--- src/rtl/spi_stp.sv ---
// SPI ADC frame controller: drives CS/strobes to an upstream channel shifter and captures serial results.
// Optional channel auto-scan is enabled by defining SPI_STP_AUTOSCAN_EN.
module spi_stp #(
  parameter int unsigned DATA_WIDTH = 12,
  parameter int unsigned FRAME_BITS = 16,
  parameter int unsigned NUM_CHAN   = 8
) (
  input  logic                  clk,
  input  logic                  n_rst,
  input  logic                  start,
  input  logic [5:0]            chansel_in,
  input  logic                  din,
  input  logic                  sample_ready,
  input  logic                  clr_overrun,
`ifdef SPI_STP_AUTOSCAN_EN
  input  logic                  auto_scan,
`endif
  output logic                  cs_n,
  output logic                  chan_en,
  output logic                  pts_en,
  output logic [5:0]            chansel,
  output logic [DATA_WIDTH-1:0] sample,
  output logic [5:0]            sample_chan,
  output logic                  sample_valid,
  output logic                  busy,
  output logic                  overrun
);

  localparam int unsigned CHAN_W = 6;
  localparam int unsigned CNT_W  = (FRAME_BITS > 1) ? $clog2(FRAME_BITS) : 1;
  localparam int unsigned SKIP   = FRAME_BITS - DATA_WIDTH;

  typedef enum logic [1:0] {IDLE, LOAD, SHIFT, DONE} state_t;

  state_t                state_q, state_d;
  logic [CNT_W-1:0]      cnt_q, cnt_d;
  logic [DATA_WIDTH-1:0] rx_q, rx_d;
  logic [CHAN_W-1:0]     chansel_q, chansel_d;
  logic [DATA_WIDTH-1:0] sample_q, sample_d;
  logic [CHAN_W-1:0]     sample_chan_q, sample_chan_d;
  logic                  valid_q, valid_d;
  logic                  overrun_q, overrun_d;
  logic                  cs_n_q, cs_n_d;
  logic                  chan_en_q, chan_en_d;
  logic                  pts_en_q, pts_en_d;
  logic                  busy_q, busy_d;

  // State and output registers; reset abandons any partial frame.
  always_ff @(posedge clk or negedge n_rst) begin
    if (!n_rst) begin
      state_q       <= IDLE;
      cnt_q         <= '0;
      rx_q          <= '0;
      chansel_q     <= '0;
      sample_q      <= '0;
      sample_chan_q <= '0;
      valid_q       <= 1'b0;
      overrun_q     <= 1'b0;
      cs_n_q        <= 1'b1;
      chan_en_q     <= 1'b0;
      pts_en_q      <= 1'b0;
      busy_q        <= 1'b0;
    end else begin
      state_q       <= state_d;
      cnt_q         <= cnt_d;
      rx_q          <= rx_d;
      chansel_q     <= chansel_d;
      sample_q      <= sample_d;
      sample_chan_q <= sample_chan_d;
      valid_q       <= valid_d;
      overrun_q     <= overrun_d;
      cs_n_q        <= cs_n_d;
      chan_en_q     <= chan_en_d;
      pts_en_q      <= pts_en_d;
      busy_q        <= busy_d;
    end
  end

  // Next-state logic; strobe outputs are decoded from the next state so they align with it.
  always_comb begin
    state_d       = state_q;
    cnt_d         = cnt_q;
    rx_d          = rx_q;
    chansel_d     = chansel_q;
    sample_d      = sample_q;
    sample_chan_d = sample_chan_q;
    valid_d       = valid_q;
    overrun_d     = overrun_q;

    if (valid_q && sample_ready) valid_d = 1'b0;
    if (clr_overrun)             overrun_d = 1'b0;

    case (state_q)
      IDLE: begin
        if (start) begin
          chansel_d = chansel_in;
          state_d   = LOAD;
        end
`ifdef SPI_STP_AUTOSCAN_EN
        else if (auto_scan) begin
          chansel_d = (chansel_q == CHAN_W'(NUM_CHAN - 1)) ? '0 : chansel_q + CHAN_W'(1);
          state_d   = LOAD;
        end
`endif
      end
      LOAD: begin
        cnt_d   = '0;
        rx_d    = '0;
        state_d = SHIFT;
      end
      SHIFT: begin
        // Leading pad bits are dropped; kept bits enter at the LSB so the first lands at the MSB.
        if (32'(cnt_q) >= SKIP) rx_d = {rx_q[DATA_WIDTH-2:0], din};
        if (cnt_q == CNT_W'(FRAME_BITS - 1)) state_d = DONE;
        else                                 cnt_d   = cnt_q + CNT_W'(1);
      end
      DONE: begin
        sample_d      = rx_q;
        sample_chan_d = chansel_q;
        valid_d       = 1'b1;
        if (valid_q && !sample_ready) overrun_d = 1'b1;
        state_d       = IDLE;
      end
      default: state_d = IDLE;
    endcase

    cs_n_d    = !((state_d == LOAD) || (state_d == SHIFT));
    chan_en_d = (state_d == LOAD);
    pts_en_d  = (state_d == SHIFT);
    busy_d    = (state_d != IDLE);
  end

  assign cs_n         = cs_n_q;
  assign chan_en      = chan_en_q;
  assign pts_en       = pts_en_q;
  assign chansel      = chansel_q;
  assign sample       = sample_q;
  assign sample_chan  = sample_chan_q;
  assign sample_valid = valid_q;
  assign busy         = busy_q;
  assign overrun      = overrun_q;

endmodule
--- config.mk ---
export PLATFORM = ihp-sg13g2
export DESIGN_NAME = spi_stp
export DESIGN_NICKNAME = d
export VERILOG_FILES = /design/src/rtl/spi_stp.sv
export SDC_FILE = /design/constraint.sdc
export NUM_CORES = 1
export LEC_CHECK = 0
export ABC_AREA = 1
export BUFFER_PORTS_ARGS = -buffer_cell sg13g2_buf_2
export CAP_MARGIN = 20
export CORE_ASPECT_RATIO = 1.75
export CORE_MARGIN = 20
export CORE_UTILIZATION = 25
export CTS_BUF_LIST = sg13g2_buf_8
export CTS_CLUSTER_SIZE = 7
export DETAILED_ROUTE_END_ITERATION = 6
export SKIP_CTS_REPAIR_TIMING = 1
export SYNTH_ARGS = -nofsm -noshare
export SYNTH_HDL_FRONTEND = slang
export SYNTH_SLANG_ARGS = --single-unit
--- constraint.sdc ---
create_clock -name clk -period 1.4 [get_ports clk]
set_clock_uncertainty 0.15 [all_clocks]
set_input_delay 0.28 -clock clk [delete_from_list [all_inputs] [get_ports clk]]
set_output_delay 0.28 -clock clk [all_outputs]
set_load 0.005 [all_outputs]
==> results.toml, run 1 <==
[route]
first_pass_iters = 4
drt-metal2-wl_um = 3680
drc = 0
antenna_left = 0
dr_total_vias = 1367
route.metal4.wl_um = 44
wirelength_um = 6150
avgViaCountPerCell = 5.42
wl_metal3_um = 2420
avgRoutedWirePerCell_um = 24.4
drt_iter0_markers = 42

[finish]
fin_util_pct = 30.9
layout-drive-gt1-share_pct = 23.4
n_fill_cell = 924
area_growth_pct = 19.8
multi_input_area_sq_um = 856
layout_common_cells = "48 x dfrbpq_1, 46 x buf_2, 43 x nand2_1"
final_area_sq_um = 4130
final_common_cell = "dfrbpq_1"
register_area_sq_um = 2350
diodes = 0
layout.nets = 266

[clock_tree]
cts_tree = "done"
clkLatencyLatePin_ns = 0.17
root_buffer = "buf_8"
clkTransAtPathRegs_ns = 0.03
htree_levels = 3
cts_made_buffers = 9
clock_sinks = 48
max-clock-path-buffers = 2

[power]
p_int_uw = 3480
swShare_pct = 22.7
cellLeakagePower_uw = 0.588
vdd_drop_max_mv = 3.56
comb_power_share_pct = 21.3
p_seq_share_pct = 61.3
clockPowerShare_pct = 17.4
power.switching_uw = 1020
p_per_area_nw_per_um2 = 1090

[yosys]
syn_area_per_cell_sq_um = 18.3
synthMuxAreaShare_pct = 0
syn_inst = 188
synth_comb_area_leader = "simple AND/OR/NAND/NOR gates"
syn_nets = 200
synthDistinctLibCells = 16
ys_seq_area_share_pct = 68.2
synth_xor_area_share_pct = 0
yosysTopAreaCell = "dfrbpq_1"
synth_compound_area_share_pct = 10.9
synth.top_cell.area_share_pct = 68.2
synth-simple-area-share_pct = 13.9
syn_area_sq_um = 3450
yosysWarnings = 1
ys_ff_latch = 48
synthTopCellsByArea = "dfrbpq_1 68%, nand2_1 9.0%, o21ai_1 8.9%"

[critical_path]
critical_path_class = "register to register"
critPathLaunchType = "register"
required_ns = 1.29
end_kind = "register"
cp.arrival_ns = 1.07
cp_max_fo = 8

[place]
hpwl_um = 4900
portBuffers = 41
place.gp.congestion = 0.500
placed_area_sq_um = 3920

[die]
die_w_um = 129
io_pins = 42
rows = 40
nWellTaps = 0
die_area_sq_um = 25200
coreArea_sq_um = 13400
initial_core_util_pct = 25.8
die_h_um = 195

[sta]
drv_fanout = 0
min_period_over_period_pct = 84.4
fin_crit_ns = 1.18
setup_viol = 0
tightest_slew_ns = 0.262
fin_tns_setup_ns = 0
slew_headroom_pct = 89.6
rsz0062_at_grt = "false"
finalHoldViolCount = 0
slew_violations = 0
fmax_mhz = 846

[worst_hold_path]
hold_path_class = "input pin to register"

[status]
status = "completed"

[global_routing]
grt_overflow_total = 0
antenna_found_initial = 0
grt_max_degree = 9
grt_pass1_wl_um = 9500
grt_pass1_vias = 1415
grtUsageTotal_pct = 3.55

[run]
maxCapViolations = 0
[state kept, by name (all words and copies together) (netlist names), 2 cells and up]
signal and count:
sample_chan 6, cnt_q 4, chansel 6, state_q 2, rx_q 12, sample 12
[synthesized netlist by cell type, drive strengths merged]
cell	number
nor2	9
buf	8
nor2b	1
a21o	1
nor3	1
a21oi	6
o21ai	34
inv	28
nand2b	1
nand3	8
nand2	43
dfrbpq	48
[metal layers]
layer	up-vias	global-route usage, %	share of wire, %
Metal2	598	9.64	60
Metal1	760	-	-
Metal4	0	0	0.72
Metal5	-	0	0
Metal3	9	5.00	39
[path summary, 6_finish.rpt]
check | startpoint | to | slack, ns | cells past startpoint
min in group asynchronous | n_rst | cnt_q[1]$_DFFE_PN0P_ | 0.22 | 1
setup reg to reg | state_q[1]$_DFF_PN0_ | rx_q[2]$_DFFE_PN0P_ | 0.22 | 7
setup / recovery | state_q[1]$_DFF_PN0_ | rx_q[2]$_DFFE_PN0P_ | 0.22 | 7
max in group asynchronous | n_rst | sample[7]$_DFFE_PN0P_ | 0.54 | 3
hold / removal | sample_ready | sample_valid$_DFFE_PN0P_ | 0.11 | 2
hold reg to reg | sample[11]$_DFFE_PN0P_ | sample[11]$_DFFE_PN0P_ | 0.13 | 2
[critical path: stages (launching register included)]
cell	delay (ns)
dfrbpq_1	0.21
inv_4	0.04
nor2_2	0.12
inv_4	0.06
nor2_1	0.18
buf_2	0.18
nand2_1	0.07
o21ai_1	0.05
[through the flow]
stage          power [uW]  hold slack, ns  setup WS [ns]  instances
6_report             4500           0.112          0.218        252
5_1_grt              4760          0.0955          0.133        252
4_1_cts              4570          0.0975          0.222        252
3_5_place_dp         3760           0.130          0.208        243
3_3_place_gp         3720           0.127          0.223        243
2_1_floorplan        3250           0.117          0.401        188
[area by class of cell]
| class | count | share of cell area (%) |
|---|---|---|
| Clock buffer | 9 | 5.14 |
| Timing Repair Buffer | 63 | 13.3 |
| Sequential cell | 48 | 56.9 |
| Multi-Input combinational cell | 104 | 20.7 |
| Inverter | 28 | 3.95 |
[power by group through the flow]
stage	Clock (uW)	Combinational, uW	Sequential, uW
3_5_place_dp	0	981	2780
2_1_floorplan	0	495	2750
4_1_cts	814	984	2770
3_3_place_gp	0	950	2770
6_report	783	957	2760
5_1_grt	870	1100	2800
[logic make-up after synthesis]
| logic type | Yosys count |
|---|---|
| simple gates | 63 |
| compound gates | 41 |
| flops | 48 |
| buf+inv | 36 |
Power figures use the tool's default switching activity.
==> run 2: changes to the inputs <==
Clock period 1.4 ns to 1.2 ns, I/O delays scaled along.
==> run 2 against run 1 <==
Wire length fell by 0.85%; first-iteration DRC count fell by 21%; sequential power rose by 16%; core utilization rose by 0.095 points; non-clock buffer count did not move; hold slack got worse by 0.044 ns; combinational power rose by 18%; via count rose by 2.5%.
==> results.toml, run 2 (synthesis results as in run 1) <==
[clock_tree]
clkLatencyLatePin_ns = 0.17
root_buffer = "buf_8"
clkTransAtPathRegs_ns = 0.03
cts_tree = "done"
max-clock-path-buffers = 2
htree_levels = 3
cts_made_buffers = 9
clock_sinks = 48

[place]
place_inst = 243
hpwl_um = 4840
portBuffers = 41
place_ws_ns = 0.0948
place.gp.congestion = 0.501

[die]
rows = 40
die_area_sq_um = 25200
die_w_um = 129
initial_core_util_pct = 25.8
io_pins = 42
coreArea_sq_um = 13400
nWellTaps = 0
die_h_um = 195

[finish]
n_fill_cell = 919
register_area_sq_um = 2350
area_growth_pct = 20.1
final_cells = 252
layout.nets = 266
layout_common_cells = "48 x dfrbpq_1, 48 x buf_2, 43 x nand2_1"
multi_input_area_sq_um = 856
diodes = 0
layout-drive-gt1-share_pct = 24.2

[sta]
fmax_mhz = 924
finalHoldViolCount = 0
tightest_slew_ns = 0.224
setup_viol = 0
worst_slack_ns = 0.118
drv_fanout = 0
fin_tns_setup_ns = 0
slew_headroom_pct = 91.1
rsz0062_at_grt = "false"
min_period_over_period_pct = 90.2
fin_crit_ns = 1.08
slew_violations = 0

[critical_path]
critical_path_class = "register to register"
critPathLaunchType = "register"
end_kind = "register"
r2r-end = "rx_q[2]$_DFFE_PN0P_"
path_cells = "inv_4 -> nor2_2 -> inv_4 -> nor2_1 -> buf_1 -> nand2_1 -> o21ai_1"
cp.arrival_ns = 0.97
cp_top_family = "simple AND/OR/NAND/NOR gates"
cpMostUsedCell = "inv_4"
cp_num_buf_inv = 3
cpMaxStageDelayCell = "dfrbpq_1"
cp_max_fo = 6
required_ns = 1.08
ff2ff_path_depth = 7
max_stage_delay_ns = 0.20
r2r_slack_ns = 0.12
r2r_start = "state_q[1]$_DFF_PN0_"

[route]
wirelength_um = 6100
dr_total_vias = 1401
first_pass_iters = 4
drc = 0
drt_iter0_markers = 33
antenna_left = 0
avgRoutedWirePerCell_um = 24.2
avgViaCountPerCell = 5.56

[global_routing]
grt_overflow_total = 0
grtUsageTotal_pct = 3.63
grt_max_degree = 9
grt_pass1_vias = 1488
grt_pass1_wl_um = 9690
antenna_found_initial = 0

[worst_hold_path]
hold_end = "sample_valid$_DFFE_PN0P_"
hold_path_class = "input pin to register"
holdPathStages = 2
hp-start = "sample_ready"

[run]
maxCapViolations = 0

[power]
p_per_area_nw_per_um2 = 1270
cellLeakagePower_uw = 0.590
vdd_drop_max_mv = 5.40

[status]
status = "completed"
## run 2: final cells by class
| class | count | area share (%) |
|---|---|---|
| multi-input combinational | 104 | 20.7 |
| clock buffer | 9 | 5.12 |
| sequential | 48 | 56.7 |
| inverter | 28 | 3.94 |
| timing repair buffer | 63 | 13.5 |
## run 2: how the worst max path moves through the flow
stage	endpoint	cells after the start	from	slack, ns
CTS	rx_q[1]$_DFFE_PN0P_	7	state_q[1]$_DFF_PN0_	0.08
global placement	rx_q[9]$_DFFE_PN0P_	7	state_q[1]$_DFF_PN0_	0.12
floorplan	rx_q[10]$_DFFE_PN0P_	6	state_q[1]$_DFF_PN0_	0.20
finish	rx_q[2]$_DFFE_PN0P_	7	state_q[1]$_DFF_PN0_	0.12
detailed placement	rx_q[1]$_DFFE_PN0P_	7	state_q[1]$_DFF_PN0_	0.09
global route	rx_q[0]$_DFFE_PN0P_	7	state_q[1]$_DFF_PN0_	0.0002
## run 2: stage by stage
step / cell area [sq um] / hold slack (ns) / power (uW) / utilization, %
6_report: 4140 / 0.0676 / 5270 / 31.0
5_1_grt: 4140 / 0.0503 / 5570 / 31.0
4_1_cts: 4140 / 0.0546 / 5340 / 31.0
3_5_place_dp: 3930 / 0.131 / 4400 / 29.4
3_3_place_gp: 3930 / 0.127 / 4350 / 29.4
2_1_floorplan: 3450 / 0.117 / 3790 / -
## run 2: where the power goes
part	internal, uW	switching [uW]	total, uW
logic	494	639	1130
clock network	550	372	923
registers	3020	191	3210
total	4070	1200	5270
## run 2: layer usage
metal	routed length (um)	track usage [%]	vias to the layer above
Metal1	-	-	765
Metal4	59	0	0
Metal2	3690	9.80	626
Metal5	0	0	-
Metal3	2350	5.14	10
## run 2: worst register-to-register path: stages, from the launching register on
cell and delay [ns]:
dfrbpq_1 0.20, inv_4 0.04, nor2_2 0.12, inv_4 0.06, nor2_1 0.10, buf_1 0.15
nand2_1 0.07, o21ai_1 0.05
==> run 3: changes to the inputs <==
Settings changed: PLACE_DENSITY_LB_ADDON set to 0.3.
==> run 3 against run 2 <==
Non-clock buffer count grew 1; sequential share of layout area shrank 0.37 points; die area unchanged; via count is 4.5% lower; core utilization grew 0.20 points; combinational power hardly changed; global-route usage decreased by 0.19 points; final cell count is 0.40% higher; power shrank 0.81%; flip-flop and latch count unchanged.
==> results.toml, run 3 (synthesis results as in run 1) <==
[status]
status = "completed"

[die]
coreArea_sq_um = 13400
io_pins = 42
die_h_um = 195
die_w_um = 129
rows = 40
initial_core_util_pct = 25.8
nWellTaps = 0
die_area_sq_um = 25200

[global_routing]
grt_max_degree = 9
grt_overflow_total = 0
antenna_found_initial = 0
grtUsageTotal_pct = 3.44
grt_pass1_wl_um = 9040
grt_pass1_vias = 1400

[critical_path]
path_cells = "inv_4 -> nor2_2 -> inv_4 -> nor2_1 -> buf_1 -> nand2_1 -> o21ai_1"
r2r_slack_ns = 0.12
required_ns = 1.09
r2r-end = "rx_q[7]$_DFFE_PN0P_"
r2r_start = "state_q[1]$_DFF_PN0_"
critPathLaunchType = "register"
cpMaxStageDelayCell = "dfrbpq_1"
cpMostUsedCell = "inv_4"
cp.arrival_ns = 0.97
ff2ff_path_depth = 7
critical_path_class = "register to register"
cp_max_fo = 7
end_kind = "register"
cp-startpoint = "state_q[1]$_DFF_PN0_"
max_stage_delay_ns = 0.20

[worst_hold_path]
hold_path_class = "input pin to register"
hp-start = "sample_ready"
hold_end = "sample_valid$_DFFE_PN0P_"
holdPathStages = 2

[sta]
fin_crit_ns = 1.08
finalHoldViolCount = 0
tightest_slew_ns = 0.209
drv_fanout = 0
setup_viol = 0
holdWs_ns = 0.0690
min_period_over_period_pct = 90.0
worst_slack_ns = 0.119
slew_violations = 0
fmax_mhz = 925
rsz0062_at_grt = "false"
slew_headroom_pct = 91.7
fin_tns_setup_ns = 0

[clock_tree]
clkTransAtPathRegs_ns = 0.03
htree_levels = 3
root_buffer = "buf_8"
clkLatencyLatePin_ns = 0.17
cts_made_buffers = 9
clock_sinks = 48
max-clock-path-buffers = 2
cts_tree = "done"

[finish]
final_area_sq_um = 4170
fin_util_pct = 31.2
layout_common_cells = "48 x dfrbpq_1, 46 x buf_2, 43 x nand2_1"
diodes = 0
layout.nets = 267
layout-drive-gt1-share_pct = 24.1
area_growth_pct = 20.9
final_common_cell = "dfrbpq_1"

[power]
p_per_area_nw_per_um2 = 1250
comb_power_share_pct = 21.1
vdd_drop_max_mv = 11.1
power.switching_uw = 1150
p_int_uw = 4070
clockPowerShare_pct = 17.5
cellLeakagePower_uw = 0.592
p_seq_share_pct = 61.4
swShare_pct = 22.0

[route]
drc = 0
antenna_left = 0
wirelength_um = 5830
first_pass_iters = 4
dr_total_vias = 1338
drt_iter0_markers = 35
avgViaCountPerCell = 5.29
avgRoutedWirePerCell_um = 23.1

[place]
portBuffers = 41
place.gp.congestion = 0.512
place_ws_ns = 0.124
placed_area_sq_um = 3960
hpwl_um = 4710

[run]
maxCapViolations = 0
-- run 3: worst max-delay path: cells and delay by family (launching register included) --
kind                   cells  cell delay (ns)
AND/OR/NAND/NOR            3             0.28
flip-flops                 1             0.20
buffers and inverters      3             0.27
AO/OA/AOI/OAI              1             0.04
-- run 3: how the worst max path moves through the flow --
| stage | end | cells past startpoint |
|---|---|---|
| floorplan | rx_q[10]$_DFFE_PN0P_ | 6 |
| global placement | rx_q[11]$_DFFE_PN0P_ | 6 |
| detailed placement | rx_q[2]$_DFFE_PN0P_ | 6 |
| CTS | rx_q[10]$_DFFE_PN0P_ | 7 |
| global route | rx_q[10]$_DFFE_PN0P_ | 7 |
| finish | rx_q[7]$_DFFE_PN0P_ | 7 |
-- run 3: power by group through the flow --
| stage | registers [uW] | clock network, uW | logic [uW] |
|---|---|---|---|
| floorplan | 3210 | 0 | 578 |
| global placement | 3230 | 0 | 1130 |
| detailed placement | 3240 | 0 | 1140 |
| CTS | 3220 | 944 | 1150 |
| global route | 3260 | 996 | 1260 |
| finish | 3210 | 913 | 1100 |
-- run 3: per-stage QoR --
stage | std cells | power [uW]
global route | 253 | 5510
detailed placement | 244 | 4380
global placement | 244 | 4360
CTS | 253 | 5310
finish | 253 | 5230
floorplan | 188 | 3790
-- run 3: final cells by class --
class | count | area (sq um)
inverter | 28 | 163
fill | 904 | 9180
clock buffer | 9 | 212
timing repair buffer | 64 | 588
sequential | 48 | 2350
multi-input combinational | 104 | 856
-- run 3: routing by layer --
metal | global-route usage [%] | up-vias | wire, um
Metal5 | 0 | - | 0
Metal4 | 0 | 0 | 82
Metal3 | 5.00 | 12 | 2330
Metal2 | 9.13 | 556 | 3420
Metal1 | - | 770 | -
